This design was run with a modified .lib file in place of the original IHP SG13G2 PDK's. Gate delays, capacitances and power were changed (see the excerpt below), so these are not the results of the original IHP SG13G2. The PDK's .lef, .gds and wire RC files are unchanged.

### src/rtl/ctrl_pipe.sv
// ctrl_pipe: carries the decoded control bundle from ID through the ID/EX,
// EX/MEM and MEM/WB pipeline registers and exposes each stage's fields.
// It also resolves the EX destination register, raises a load-use stall,
// and turns stalled or flushed ID instructions into bubbles.
// Bundle layout: [7] RegWrite, [6] MemtoReg, [5] MemRead, [4] MemWrite,
// [3] ALUSrc, [2:1] ALUOp, [0] RegDst.
module ctrl_pipe #(
   parameter int CTRL_W = 8,
   parameter int REG_W  = 5
) (
   input  logic              clk_i,
   input  logic              rst_i,
   input  logic [CTRL_W-1:0] ctrl_i,
   input  logic [REG_W-1:0]  rs_i,
   input  logic [REG_W-1:0]  rt_i,
   input  logic [REG_W-1:0]  rd_i,
   input  logic              flush_i,
   output logic              stall_o,
   output logic              ex_alusrc_o,
   output logic [1:0]        ex_aluop_o,
   output logic [REG_W-1:0]  ex_wreg_o,
   output logic              mem_memread_o,
   output logic              mem_memwrite_o,
   output logic              mem_regwrite_o,
   output logic [REG_W-1:0]  mem_wreg_o,
   output logic              wb_regwrite_o,
   output logic              wb_memtoreg_o,
   output logic [REG_W-1:0]  wb_wreg_o
);

   localparam int BitRegWrite = 7;
   localparam int BitMemtoReg = 6;
   localparam int BitMemRead  = 5;
   localparam int BitMemWrite = 4;
   localparam int BitAluSrc   = 3;
   localparam int BitAluOpHi  = 2;
   localparam int BitAluOpLo  = 1;
   localparam int BitRegDst   = 0;

   // ID/EX stage register
   logic [CTRL_W-1:0] idExCtrl;
   logic [REG_W-1:0]  idExRt;
   logic [REG_W-1:0]  idExRd;

   // EX/MEM stage register
   logic              exMemRegWrite;
   logic              exMemMemtoReg;
   logic              exMemMemRead;
   logic              exMemMemWrite;
   logic [REG_W-1:0]  exMemWreg;

   // MEM/WB stage register
   logic              memWbRegWrite;
   logic              memWbMemtoReg;
   logic [REG_W-1:0]  memWbWreg;

   logic [REG_W-1:0]  exWreg;
   logic              exWritesReg;
   logic              loadUseHazard;
   logic              insertBubble;

   // Pick the EX destination (rd for R-type, rt otherwise) and note whether the
   // instruction really writes a register; writes aimed at $0 count as no write.
   always_comb begin
      exWreg      = idExCtrl[BitRegDst] ? idExRd : idExRt;
      exWritesReg = idExCtrl[BitRegWrite] && (exWreg != '0);
   end

   // A load in EX whose rt feeds the ID instruction must hold ID for one cycle.
   // Both rs and rt are compared regardless of whether the ID instruction reads
   // them: a spurious stall only costs a cycle, a missed one corrupts data.
   // Since the bubble behind the load has MemRead clear, the stall self-ends.
   always_comb begin
      loadUseHazard = idExCtrl[BitMemRead]
                   && (idExRt != '0)
                   && ((idExRt == rs_i) || (idExRt == rt_i));
      insertBubble  = loadUseHazard || flush_i;
   end

   // ID/EX takes the decoder bundle, or an all-zero bubble when ID is being
   // held back by a stall or squashed by a flush (both together: one bubble).
   always_ff @(posedge clk_i) begin
      if (rst_i) begin
         idExCtrl <= '0;
         idExRt   <= '0;
         idExRd   <= '0;
      end else if (insertBubble) begin
         idExCtrl <= '0;
         idExRt   <= '0;
         idExRd   <= '0;
      end else begin
         idExCtrl <= ctrl_i;
         idExRt   <= rt_i;
         idExRd   <= rd_i;
      end
   end

   // EX/MEM advances every cycle; only the memory and writeback fields move on.
   always_ff @(posedge clk_i) begin
      if (rst_i) begin
         exMemRegWrite <= 1'b0;
         exMemMemtoReg <= 1'b0;
         exMemMemRead  <= 1'b0;
         exMemMemWrite <= 1'b0;
         exMemWreg     <= '0;
      end else begin
         exMemRegWrite <= exWritesReg;
         exMemMemtoReg <= idExCtrl[BitMemtoReg];
         exMemMemRead  <= idExCtrl[BitMemRead];
         exMemMemWrite <= idExCtrl[BitMemWrite];
         exMemWreg     <= exWreg;
      end
   end

   // MEM/WB advances every cycle and keeps only the writeback fields.
   always_ff @(posedge clk_i) begin
      if (rst_i) begin
         memWbRegWrite <= 1'b0;
         memWbMemtoReg <= 1'b0;
         memWbWreg     <= '0;
      end else begin
         memWbRegWrite <= exMemRegWrite;
         memWbMemtoReg <= exMemMemtoReg;
         memWbWreg     <= exMemWreg;
      end
   end

   // Drive the per-stage control fields from the stage registers.
   always_comb begin
      stall_o        = loadUseHazard;
      ex_alusrc_o    = idExCtrl[BitAluSrc];
      ex_aluop_o     = idExCtrl[BitAluOpHi:BitAluOpLo];
      ex_wreg_o      = exWreg;
      mem_memread_o  = exMemMemRead;
      mem_memwrite_o = exMemMemWrite;
      mem_regwrite_o = exMemRegWrite;
      mem_wreg_o     = exMemWreg;
      wb_regwrite_o  = memWbRegWrite;
      wb_memtoreg_o  = memWbMemtoReg;
      wb_wreg_o      = memWbWreg;
   end

endmodule

### config.mk
export PLATFORM = ihp-sg13g2
export DESIGN_NAME = ctrl_pipe
export DESIGN_NICKNAME = d
export VERILOG_FILES = /design/src/rtl/ctrl_pipe.sv
export SDC_FILE = /design/constraint.sdc
export NUM_CORES = 1
export LEC_CHECK = 0
export ABC_AREA = 1
export BUFFER_PORTS_ARGS = -buffer_cell sg13g2_buf_2
export CAP_MARGIN = 20
export CORE_MARGIN = 35
export CORE_UTILIZATION = 41
export CTS_BUF_LIST = sg13g2_buf_8
export DETAILED_ROUTE_END_ITERATION = 10
export LIB_FILES = /design/modified/sg13g2_stdcell_typ_1p20V_25C.lib
export PLACE_DENSITY = 0.76
export REMOVE_ABC_BUFFERS = 1
export SYNTH_ARGS = -nofsm -noshare
export SYNTH_HDL_FRONTEND = slang
export SYNTH_SLANG_ARGS = --single-unit
### constraint.sdc
create_clock -name clk_i -period 2.6 [get_ports clk_i]
set_input_delay 0.26 -clock clk_i [delete_from_list [all_inputs] [get_ports clk_i]]
set_output_delay 0.26 -clock clk_i [all_outputs]
set_load 0.005 [all_outputs]
### ihp-sg13g2_excerpts/config.mk
# Some lines of ihp-sg13g2/config.mk
# A value set with ?= is a default, which the design's own settings replace.
export DONT_USE_CELLS += \
sg13g2_lgcp_1 \
sg13g2_sighold \
sg13g2_slgcp_1 \
sg13g2_dfrbp_2
export MIN_ROUTING_LAYER    ?= Metal2
export MAX_ROUTING_LAYER    ?= Metal5
### ihp-sg13g2_excerpts/tech.lef
# Some lines of ihp-sg13g2/lef/sg13g2_tech.lef
LAYER Metal2
  TYPE ROUTING ;
  DIRECTION VERTICAL ;
  PITCH 0.48 ;
  WIDTH 0.20 ;
END Metal2
LAYER Metal3
  TYPE ROUTING ;
  DIRECTION HORIZONTAL ;
  PITCH 0.42 ;
  WIDTH 0.20 ;
END Metal3
LAYER Metal4
  TYPE ROUTING ;
  DIRECTION VERTICAL ;
  PITCH 0.48 ;
  WIDTH 0.20 ;
END Metal4
LAYER Metal5
  TYPE ROUTING ;
  DIRECTION HORIZONTAL ;
  PITCH 0.42 ;
  WIDTH 0.20 ;
END Metal5
# Some lines of ihp-sg13g2/lef/sg13g2_stdcell.lef
SITE CoreSite
  CLASS CORE ;
  SIZE 0.48 BY 3.78 ;
END CoreSite
### ihp-sg13g2_excerpts/setRC.tcl
# Some lines of ihp-sg13g2/setRC.tcl
# Resistance in kohm and capacitance in pF, per um of wire. Final timing uses extracted values instead.
set_layer_rc -layer Metal2 -resistance 2.53519E-03 -capacitance 1.69121E-04
set_layer_rc -layer Metal3 -resistance 1.54329E-03 -capacitance 1.82832E-04
set_layer_rc -layer Metal4 -resistance 6.31424E-04 -capacitance 1.66454E-04
set_layer_rc -layer Metal5 -resistance 6.84051E-04 -capacitance 8.57431E-05
set_wire_rc -signal -resistance 2.07259E-03 -capacitance 1.73072E-04
set_wire_rc -clock -resistance 2.48603E-03 -capacitance 1.44812E-04
### ihp-sg13g2_excerpts/modified/cells.lib
/* modified .lib (not the original values) */
/* An excerpt, not the whole library; the values are the modified ones that the flow read. Cells:
   for some kinds of gate, the type with the most total area after synthesis. It also covers part of
   the worst setup path after synthesis. Some of that path's arcs have their delay table, with only
   the index points near the path's slews and loads. Where several tables fit an arc's edges, the
   slowest sets its delay; tables that set no delay on this path are left out. Further tables are
   examples, with their first few index points only. Other cells, attributes and tables are omitted.
   */
/* /design/modified/sg13g2_stdcell_typ_1p20V_25C.lib (modified) */
library (sg13g2_stdcell_typ_1p20V_25C) {
  delay_model : table_lookup;
  capacitive_load_unit (1,pf);
  leakage_power_unit : "1pW";
  time_unit : "1ns";
  voltage_unit : "1V";
  nom_voltage : 1.2;
  power_lut_template (POWER_7x7ds1) {
    variable_1 : input_transition_time;
    variable_2 : total_output_net_capacitance;
  }
  lu_table_template (TIMING_DELAY_7x7ds1) {
    variable_1 : input_net_transition;
    variable_2 : total_output_net_capacitance;
  }
  power_lut_template (passive_POWER_7x1ds1) {
    variable_1 : input_transition_time;
  }
  cell (sg13g2_a21oi_1) {
    area : 9.072;
    cell_leakage_power : 169.426;
    pin (Y) {
      direction : "output";
      function : "!((A1*A2)+B1)";
      timing () {
        related_pin : "A1";
        timing_sense : negative_unate;
        timing_type : combinational;
        cell_rise (TIMING_DELAY_7x7ds1) {
          index_1 ("0.0186, 0.0966, 0.174");
          index_2 ("0.001, 0.0234, 0.039");
          values ( \
            "0.0694271, 0.26448, 0.397729", \
            "0.107519, 0.31252, 0.446396", \
            "0.12837, 0.352909, 0.488489" \
          );
        }
      }
    }
    pin (A1) {
      direction : "input";
      capacitance : 0.00283308;
      rise_capacitance : 0.00280676;
      fall_capacitance : 0.0028594;
    }
    pin (A2) {
      direction : "input";
      capacitance : 0.00286652;
      rise_capacitance : 0.00291007;
      fall_capacitance : 0.00282297;
    }
    pin (B1) {
      direction : "input";
      capacitance : 0.00270559;
      rise_capacitance : 0.00277187;
      fall_capacitance : 0.00263932;
    }
  }
  cell (sg13g2_buf_16) {
    area : 45.36;
    cell_leakage_power : 2424.43;
    pin (X) {
      direction : "output";
      function : "A";
      timing () {
        related_pin : "A";
        timing_sense : positive_unate;
        timing_type : combinational;
        cell_rise (TIMING_DELAY_7x7ds1) {
          index_1 ("0.0186, 0.0966");
          index_2 ("0.001, 0.3744");
          values ( \
            "0.0716411, 0.166326", \
            "0.119821, 0.216033" \
          );
        }
      }
    }
    pin (A) {
      direction : "input";
      capacitance : 0.0204599;
      rise_capacitance : 0.020803;
      fall_capacitance : 0.0201168;
    }
  }
  cell (sg13g2_dfrbpq_1) {
    area : 48.9888;
    cell_leakage_power : 1082.29;
    pin (Q) {
      direction : "output";
      function : "IQ";
      timing () {
        related_pin : "CLK";
        timing_sense : non_unate;
        timing_type : rising_edge;
        cell_rise (TIMING_DELAY_7x7ds1) {
          index_1 ("0.0186, 0.0966");
          index_2 ("0.001, 0.0234, 0.039");
          values ( \
            "0.184448, 0.261436, 0.312549", \
            "0.228782, 0.306448, 0.357698" \
          );
        }
      }
    }
    pin (CLK) {
      direction : "input";
      capacitance : 0.00340671;
      rise_capacitance : 0.0036523;
      fall_capacitance : 0.00312018;
      internal_power () {
        rise_power (passive_POWER_7x1ds1) {
          index_1 ("0.0186, 0.0966, 0.174");
          values ( \
            "0.0124829, 0.0120464, 0.0120762" \
          );
        }
      }
    }
    pin (D) {
      direction : "input";
      capacitance : 0.00174613;
      rise_capacitance : 0.00173372;
      fall_capacitance : 0.00175856;
    }
    pin (RESET_B) {
      direction : "input";
      capacitance : 0.00625659;
      rise_capacitance : 0.00626881;
      fall_capacitance : 0.00624641;
    }
    ff (IQ,IQN) {
      clear : "RESET_B'";
      clocked_on : "CLK";
      next_state : "D";
    }
  }
  cell (sg13g2_inv_1) {
    area : 5.4432;
    cell_leakage_power : 137.977;
    pin (Y) {
      direction : "output";
      function : "!(A)";
      timing () {
        related_pin : "A";
        timing_sense : negative_unate;
        timing_type : combinational;
        cell_rise (TIMING_DELAY_7x7ds1) {
          index_1 ("0.0186, 0.0966");
          index_2 ("0.001, 0.0234");
          values ( \
            "0.0248833, 0.102725", \
            "0.0481984, 0.154129" \
          );
        }
      }
      internal_power () {
        related_pin : "A";
        rise_power (POWER_7x7ds1) {
          index_1 ("0.0186, 0.0966");
          index_2 ("0.001, 0.0234, 0.039");
          values ( \
            "0.00185241, 0.00238209, 0.0023748", \
            "0.00185186, 0.00208724, 0.00218076" \
          );
        }
      }
    }
    pin (A) {
      direction : "input";
      capacitance : 0.00266673;
      rise_capacitance : 0.00271486;
      fall_capacitance : 0.00261861;
    }
  }
  cell (sg13g2_mux2_1) {
    area : 18.144;
    cell_leakage_power : 551.799;
    pin (X) {
      direction : "output";
      function : "(!S*A0)+(S*A1)";
      timing () {
        related_pin : "A0";
        timing_sense : positive_unate;
        timing_type : combinational;
        cell_rise (TIMING_DELAY_7x7ds1) {
          index_1 ("0.0186, 0.0966, 0.174");
          index_2 ("0.001, 0.0234, 0.039");
          values ( \
            "0.107312, 0.203237, 0.263532", \
            "0.155551, 0.251927, 0.312353", \
            "0.188377, 0.285966, 0.346587" \
          );
        }
      }
    }
    pin (A0) {
      direction : "input";
      capacitance : 0.00350349;
      rise_capacitance : 0.00355699;
      fall_capacitance : 0.00344998;
    }
    pin (A1) {
      direction : "input";
      capacitance : 0.00363461;
      rise_capacitance : 0.00368789;
      fall_capacitance : 0.00358132;
    }
    pin (S) {
      direction : "input";
      capacitance : 0.00636339;
      rise_capacitance : 0.0064217;
      fall_capacitance : 0.00630508;
    }
  }
  cell (sg13g2_nand2_1) {
    area : 7.2576;
    cell_leakage_power : 160.866;
    pin (Y) {
      direction : "output";
      function : "!(A*B)";
      timing () {
        related_pin : "B";
        timing_sense : negative_unate;
        timing_type : combinational;
        cell_fall (TIMING_DELAY_7x7ds1) {
          index_1 ("0.0186, 0.0966");
          index_2 ("0.001, 0.0234");
          values ( \
            "0.0585517, 0.214052", \
            "0.0996896, 0.27565" \
          );
        }
      }
    }
    pin (A) {
      direction : "input";
      capacitance : 0.00334768;
      rise_capacitance : 0.00339606;
      fall_capacitance : 0.0032993;
    }
    pin (B) {
      direction : "input";
      capacitance : 0.00345462;
      rise_capacitance : 0.00359139;
      fall_capacitance : 0.00331783;
    }
  }
  cell (sg13g2_nor2_1) {
    area : 7.2576;
    pin (Y) {
      direction : "output";
      function : "!(A+B)";
      timing () {
        related_pin : "B";
        timing_sense : negative_unate;
        timing_type : combinational;
        cell_fall (TIMING_DELAY_7x7ds1) {
          index_1 ("0.0186, 0.0966");
          index_2 ("0.001, 0.0234, 0.039");
          values ( \
            "0.0239132, 0.0803773, 0.11795", \
            "0.0470842, 0.130561, 0.171338" \
          );
        }
      }
    }
    pin (A) {
      direction : "input";
      capacitance : 0.00316231;
      rise_capacitance : 0.00313267;
      fall_capacitance : 0.00319195;
    }
    pin (B) {
      direction : "input";
      capacitance : 0.00303582;
      rise_capacitance : 0.00311248;
      fall_capacitance : 0.00295915;
    }
  }
  cell (sg13g2_nor3_2) {
    area : 16.3296;
    cell_leakage_power : 378.848;
    pin (Y) {
      direction : "output";
      function : "!(A+B+C)";
      internal_power () {
        related_pin : "C";
        rise_power (POWER_7x7ds1) {
          index_1 ("0.0186, 0.0966");
          index_2 ("0.001, 0.0468");
          values ( \
            "0.0070067, 0.00794508", \
            "0.00679253, 0.00740156" \
          );
        }
      }
    }
    pin (A) {
      direction : "input";
      capacitance : 0.00599008;
      rise_capacitance : 0.00592167;
      fall_capacitance : 0.00605849;
    }
    pin (B) {
      direction : "input";
      capacitance : 0.00598187;
      rise_capacitance : 0.00598016;
      fall_capacitance : 0.00598358;
    }
    pin (C) {
      direction : "input";
      capacitance : 0.00579472;
      rise_capacitance : 0.00597288;
      fall_capacitance : 0.00561656;
    }
  }
  cell (sg13g2_o21ai_1) {
    area : 9.072;
    cell_leakage_power : 135.505;
    pin (Y) {
      direction : "output";
      function : "!((A1+A2)*B1)";
      timing () {
        related_pin : "A1";
        timing_sense : negative_unate;
        timing_type : combinational;
        cell_rise (TIMING_DELAY_7x7ds1) {
          index_1 ("0.0186, 0.0966");
          index_2 ("0.001, 0.0234");
          values ( \
            "0.0668415, 0.223627", \
            "0.0953483, 0.256032" \
          );
        }
      }
    }
    pin (A1) {
      direction : "input";
      capacitance : 0.00404586;
      rise_capacitance : 0.00415702;
      fall_capacitance : 0.0039347;
    }
    pin (A2) {
      direction : "input";
      capacitance : 0.00400872;
      rise_capacitance : 0.00423305;
      fall_capacitance : 0.00378439;
    }
    pin (B1) {
      direction : "input";
      capacitance : 0.00385156;
      rise_capacitance : 0.00395954;
      fall_capacitance : 0.00374357;
    }
  }
  cell (sg13g2_or3_1) {
    area : 12.7008;
    cell_leakage_power : 256.038;
    pin (X) {
      direction : "output";
      function : "(A+B+C)";
      timing () {
        related_pin : "A";
        timing_sense : positive_unate;
        timing_type : combinational;
        cell_rise (TIMING_DELAY_7x7ds1) {
          index_1 ("0.0186, 0.0966, 0.174");
          index_2 ("0.001, 0.0234, 0.039");
          values ( \
            "0.0600375, 0.122943, 0.163594", \
            "0.0980611, 0.161334, 0.201947", \
            "0.123912, 0.1882, 0.228778" \
          );
        }
      }
    }
    pin (A) {
      direction : "input";
      capacitance : 0.00230886;
      rise_capacitance : 0.00231828;
      fall_capacitance : 0.00229946;
    }
    pin (B) {
      direction : "input";
      capacitance : 0.00224959;
      rise_capacitance : 0.0022823;
      fall_capacitance : 0.00221688;
    }
    pin (C) {
      direction : "input";
      capacitance : 0.00213874;
      rise_capacitance : 0.00222446;
      fall_capacitance : 0.00205303;
    }
  }
  cell (sg13g2_tiehi) {
    area : 7.2576;
    cell_leakage_power : 99.8737;
    pin (L_HI) {
      direction : "output";
      function : "1";
    }
  }
  cell (sg13g2_xnor2_1) {
    area : 14.5152;
    pin (Y) {
      direction : "output";
      function : "!(A^B)";
      timing () {
        related_pin : "A";
        timing_sense : positive_unate;
        timing_type : combinational;
        when : "B";
        cell_rise (TIMING_DELAY_7x7ds1) {
          index_1 ("0.0966, 0.174");
          index_2 ("0.001, 0.0234");
          values ( \
            "0.112223, 0.186703", \
            "0.135113, 0.210793" \
          );
        }
      }
    }
    pin (A) {
      direction : "input";
      capacitance : 0.00567801;
      rise_capacitance : 0.00571153;
      fall_capacitance : 0.00564449;
    }
    pin (B) {
      direction : "input";
      capacitance : 0.00513919;
      rise_capacitance : 0.00516071;
      fall_capacitance : 0.00511768;
    }
  }
  cell (sg13g2_xor2_1) {
    area : 14.5152;
    cell_leakage_power : 308.644;
    pin (X) {
      direction : "output";
      function : "(A^B)";
    }
    pin (A) {
      direction : "input";
      capacitance : 0.00580272;
      rise_capacitance : 0.00587179;
      fall_capacitance : 0.00573365;
    }
    pin (B) {
      direction : "input";
      capacitance : 0.00518697;
      rise_capacitance : 0.00526894;
      fall_capacitance : 0.00510499;
    }
  }
}
The following results are with the modified .lib, not the original.
# --- Yosys cells after proc, flatten, opt, wreduce, memory -nomap -nowiden ---
# Index checks and enable logic that the tools add are counted.
totals:
  ff_bits: 34
  input_bits: 26
  output_inout_bits: 24
  elab_cells: 22
classes:
  eq_ne: 2
  muxes: 1
  reduce_logical: 8
op_table:
  columns: ["operator", "n"]
  rows:
  - ["$eq 5x5->1", 2]
  - ["$reduce_bool 5->1", 2]
  - ["$mux 5", 1]
  - ["$logic_and 1x1->1", 3]
  - ["$logic_or 1x1->1", 2]
  - ["$reduce_or 2->1", 1]

# --- Logic depth before layout (Yosys ltp) ---
depth:
  ltp_word: 5
  ltp_mapped: 9
  mapped_depth_nobuf: 7

# --- Least setup slack after synthesis ---
# Ideal clock, no wire load.
synth_path:
  path_type: "register to output"
  startpoint: "register idExRt[1]"
  endpoint: "output port stall_o"
  arrival_time_ns: 0.930
  t_required_ns: 2.340
  setup_slack_ns: 1.410
  stages_incl_launch_ff: 8
  path_cell_list: "dfrbpq_1 xnor2_1 nand2_1 nor3_2 nor2_1 nor2b_2 buf_8 buf_16"
synth_between:
  elab_chain_len: 3
  elab_cells_between_ends: 6
  cone_classes: "2 x eq/ne; 4 x reduce/logical"
synth_rtl:
  columns: ["item", "line_no", "source"]
  rows:
  - ["start, declared", "42", "logic [REG_W-1:0] idExRt;"]
  - ["start signal, assigned", "93", "idExRt <= rt_i;"]
  - ["$eq 5x5->1 or $reduce_bool 5->1 (tied branches)", "76, 75", null]
  - ["$logic_or 1x1->1 or $logic_and 1x1->1 (tied branches)", "76, 75", null]
  - ["$logic_and 1x1->1 *", "76", "&& ((idExRt == rs_i) || (idExRt == rt_i));"]
  - ["end, declared", "18", "output logic stall_o,"]
# Every way passes the cells marked *; elsewhere a longest branch is shown, timed or not.

# --- Worst setup path in the final report ---
layout_path:
  startpoint: "register idExRt[4]"
  endpoint: "output port stall_o"
# Same word-level chain as after synthesis.

# --- The excerpt's cells in the synthesized netlist ---
synth_cells_by_type:
  columns: ["cell", "n", "total_area_um2"]
  rows:
  - ["dfrbpq_1", 34, 1665.6]
  - ["nor3_2", 10, 163.3]
  - ["inv_1", 28, 152.4]
  - ["xor2_1", 6, 87.1]
  - ["nor2_1", 9, 65.3]
  - ["buf_16", 1, 45.4]
  - ["o21ai_1", 5, 45.4]
  - ["xnor2_1", 3, 43.5]
  - ["nand2_1", 4, 29.0]
  - ["mux2_1", 1, 18.1]
  - ["or3_1", 1, 12.7]
  - ["a21oi_1", 1, 9.1]
  - ["tiehi", 1, 7.3]
  - ["types not in the excerpt (9)", 33, 326.6]
  - ["total", 137, 2670.8]

# --- Worst setup path after synthesis, arc by arc ---
# Ideal clock, no wire load.
synth_path_start:
  path_type: "register to output"
  launch_clock_arrival_ns: 0.0000
synth_arcs:
  columns: ["cell", "pins", "edges", "in_slew_ns", "load_cap_pF", "arc_delay_ns"]
  rows:
  - ["dfrbpq_1", "CLK -> Q", "rise -> rise", 0.0000, 0.0202, 0.2398]
  - ["xnor2_1", "A -> Y", "rise -> rise", 0.1073, 0.0036, 0.1240]
  - ["nand2_1", "B -> Y", "rise -> fall", 0.0731, 0.0056, 0.1223]
  - ["nor3_2", "C -> Y", "fall -> rise", 0.0886, 0.0031, 0.0839]
  - ["nor2_1", "B -> Y", "rise -> fall", 0.0736, 0.0057, 0.0562]
  - ["nor2b_2", "A -> Y", "fall -> rise", 0.0388, 0.0104, 0.0708]
  - ["buf_8", "A -> X", "rise -> rise", 0.0696, 0.0487, 0.1273]
  - ["buf_16", "A -> X", "rise -> rise", 0.0504, 0.0588, 0.1060]
synth_capture:
  arrival_time_ns: 0.9303
  t_required_ns: 2.3400
  setup_slack_ns: 1.4097

The following results are with the modified .lib, not the original.
==> flow_summary.ini <==
[floorplan]
fp.dieH_um = 151
taps = 0
io_pins = 50
start_util = 0.438
die_x_um = 151
rows = 20
core-area_sq_um = 6100
die_area_sq_um = 22700

[logic_synthesis]
synth.avg_cell_area_sq_um = 19.5
syn_inst = 137
yosysWarnings = 1
synth-seq-cells = 34
synth_cell_types = 22
seq_area_frac_synth = 0.624
synth_area_leader_cell = dfrbpq_1
synth_top_area_frac = 0.624
syn-cell-area_sq_um = 2670
synthTopCellsByArea = dfrbpq_1 (62%), nor3_2 (6.1%), inv_1 (5.7%)

[timing]
clock.fmax_ghz = 0.638
relSlewSlack = 0.891
min_period_ns = 1.57
drv_fanout = 0
finalHoldViolations = 0
fin_ws_ns = 1.03
fin_skew_ns = 0.00414
drv_slew = 0
rsz0062_at_grt = no
finalCritPeriodShare = 0.603
setup_tns_ns = 0
setup_viol = 0
worst_pin_slew_ns = 0.273

[power]
p_per_area_nw_per_um2 = 375
leakagePower_nw = 308
total_power_w = 0.00133
max-vdd-ir-drop_mv = 2.07

[finish]
n_antenna_cell = 0
layout_commonest_cell = buf_2
drive_gt1_frac = 0.300
syn_to_final_growth_pct = 32.3
layout.nets = 255
fin_cells = 233
mostFrequentLayoutCells = buf_2 (49), inv_1 (34), dfrbpq_1 (34), tiehi (34), nor2b_1 (13)

[detailed_routing]
metal4_length_um = 51
wl_metal3_um = 2250
first_pass_iters = 4
postRouteAntennaNets = 0
drc = 0
wl_metal2_um = 2820
drtIter0Drc = 21
via_per_inst = 4.32
via_count = 1007
wire_per_inst_um = 22.0
wirelength_um = 5120

[critical_path]
critical_path_arrival_ns = 1.31
worst_setup_path_end_kind = output port
crit_fanout = 8
path_cells = xnor2_1 > nand2_1 > nor3_2 > nor2_1 > nor2b_2 > buf_2
cp_slowest_cell = dfrbpq_1
crit_type = register to output port
max_stage_delay_ns = 0.29
crit_required_ns = 2.34
startpoint_type = register

[clock_tree]
cts_resized = 0
cts_tree = built
cts.path.max_buffers = 2
root_buffer = buf_8
hold_buffers = 0
clk-insertion-delay-late_ns = 0.24
cts_sinks = 34
clkTransAtPathRegs_ns = 0.04
postCtsSetupBuffers = 0
htreeDepth = 3
numCtsBuffers = 9

[global_routing]
grt_use_total = 0.0315
grt_pass1_vias = 1068
grt_max_degree = 9
globalRouteOverflowTotal = 0
grt_pass1_wl_um = 7190
antenna_found_initial = 0

[place]
hpwl_um = 4260
placedCellCount = 218
io_buffer_count = 49
place_ws_ns = 1.13
gp_congestion = 0.513

[run_status]
outcome = complete, no violations

[hold_path]
hp-class = input pin to register

[run]
drv_cap = 0
-- flip-flops by register name (all words and copies together), names as in the netlist --
signal / count
idExCtrl: 8
exMemMemtoReg: 1
mem_memwrite_o: 1
wb_wreg_o: 5
wb_memtoreg_o: 1
wb_regwrite_o: 1
idExRt: 5
idExRd: 5
mem_memread_o: 1
mem_wreg_o: 5
mem_regwrite_o: 1
-- layout make-up --
class | count | area [sq um]
fillers | 351 | 2560
flip-flops and latches | 34 | 1670
multi-input cells | 67 | 737
repair buffers | 55 | 488
tie cells | 34 | 247
clock buffers | 9 | 212
inverters | 28 | 152
clock inverters | 6 | 32.7
-- through the flow --
stage                      util  hold slack, ns  instance area [sq um]
final                     0.580           0.206                   3530
after global routing      0.580           0.199                   3530
after CTS                 0.580           0.196                   3530
after detailed placement  0.540           0.293                   3290
after global placement    0.540           0.291                   3290
after floorplan               -           0.285                   2800
-- worst paths after layout --
check	cells past startpoint	start	to	slack, ns
hold reg to reg	1	exMemMemtoReg	wb_memtoreg_o	0.30
setup / recovery	6	idExRt[4]	stall_o	1.03
hold / removal	3	ctrl_i[7]	idExCtrl[7]	0.21
setup reg to reg	7	idExRt[4]	idExCtrl[1]	1.15
-- Yosys cell counts --
cell and instances:
or2_1 1, buf_1 3, tiehi 1, buf_16 1
buf_2 2, a21oi_1 1, xor2_1 6, mux2_1 1
or3_1 1, inv_1 28, nor2b_1 13, buf_8 1
nor2_1 9, nor4_2 1, nor4_1 1, nor3_1 10
xnor2_1 3, dfrbpq_1 34, nor2b_2 1, nor3_2 10
nand2_1 4, o21ai_1 5
-- power by group --
group / switching (W) / internal (W)
Sequential: 0.00000639 / 0.000821
Combinational: 0.0000330 / 0.0000340
Clock: 0.000163 / 0.000269
Total: 0.000203 / 0.00112
-- critical path, delay by kind of cell, from the launching register on --
family / cells / cell delay, ns
DFF: 1 / 0.29
buffers and inverters: 1 / 0.18
and+or+nand+nor: 4 / 0.45
xor gates and xnor gates: 1 / 0.14
-- metal layers --
layer	part of all wire	track usage	vias to the layer above
Metal2	0.55	0.0778	395
Metal4	0.010	0	0
Metal3	0.44	0.0509	11
Metal5	0	0	-
Metal1	-	-	601
-- cell families (layout without fill, tap and decap cells) --
kind of cell,Yosys count,count (layout),share of synthesized area
and+or+nand+nor,51,51,0.200
muxes,1,1,0.00679
other,1,34,0.00272
DFF,34,34,0.624
xor gates and xnor gates,9,9,0.0489
AOI/OAI and AO/OA,6,6,0.0204
buffers and inverters,35,98,0.0978
Power figures use the tool's default switching activity.
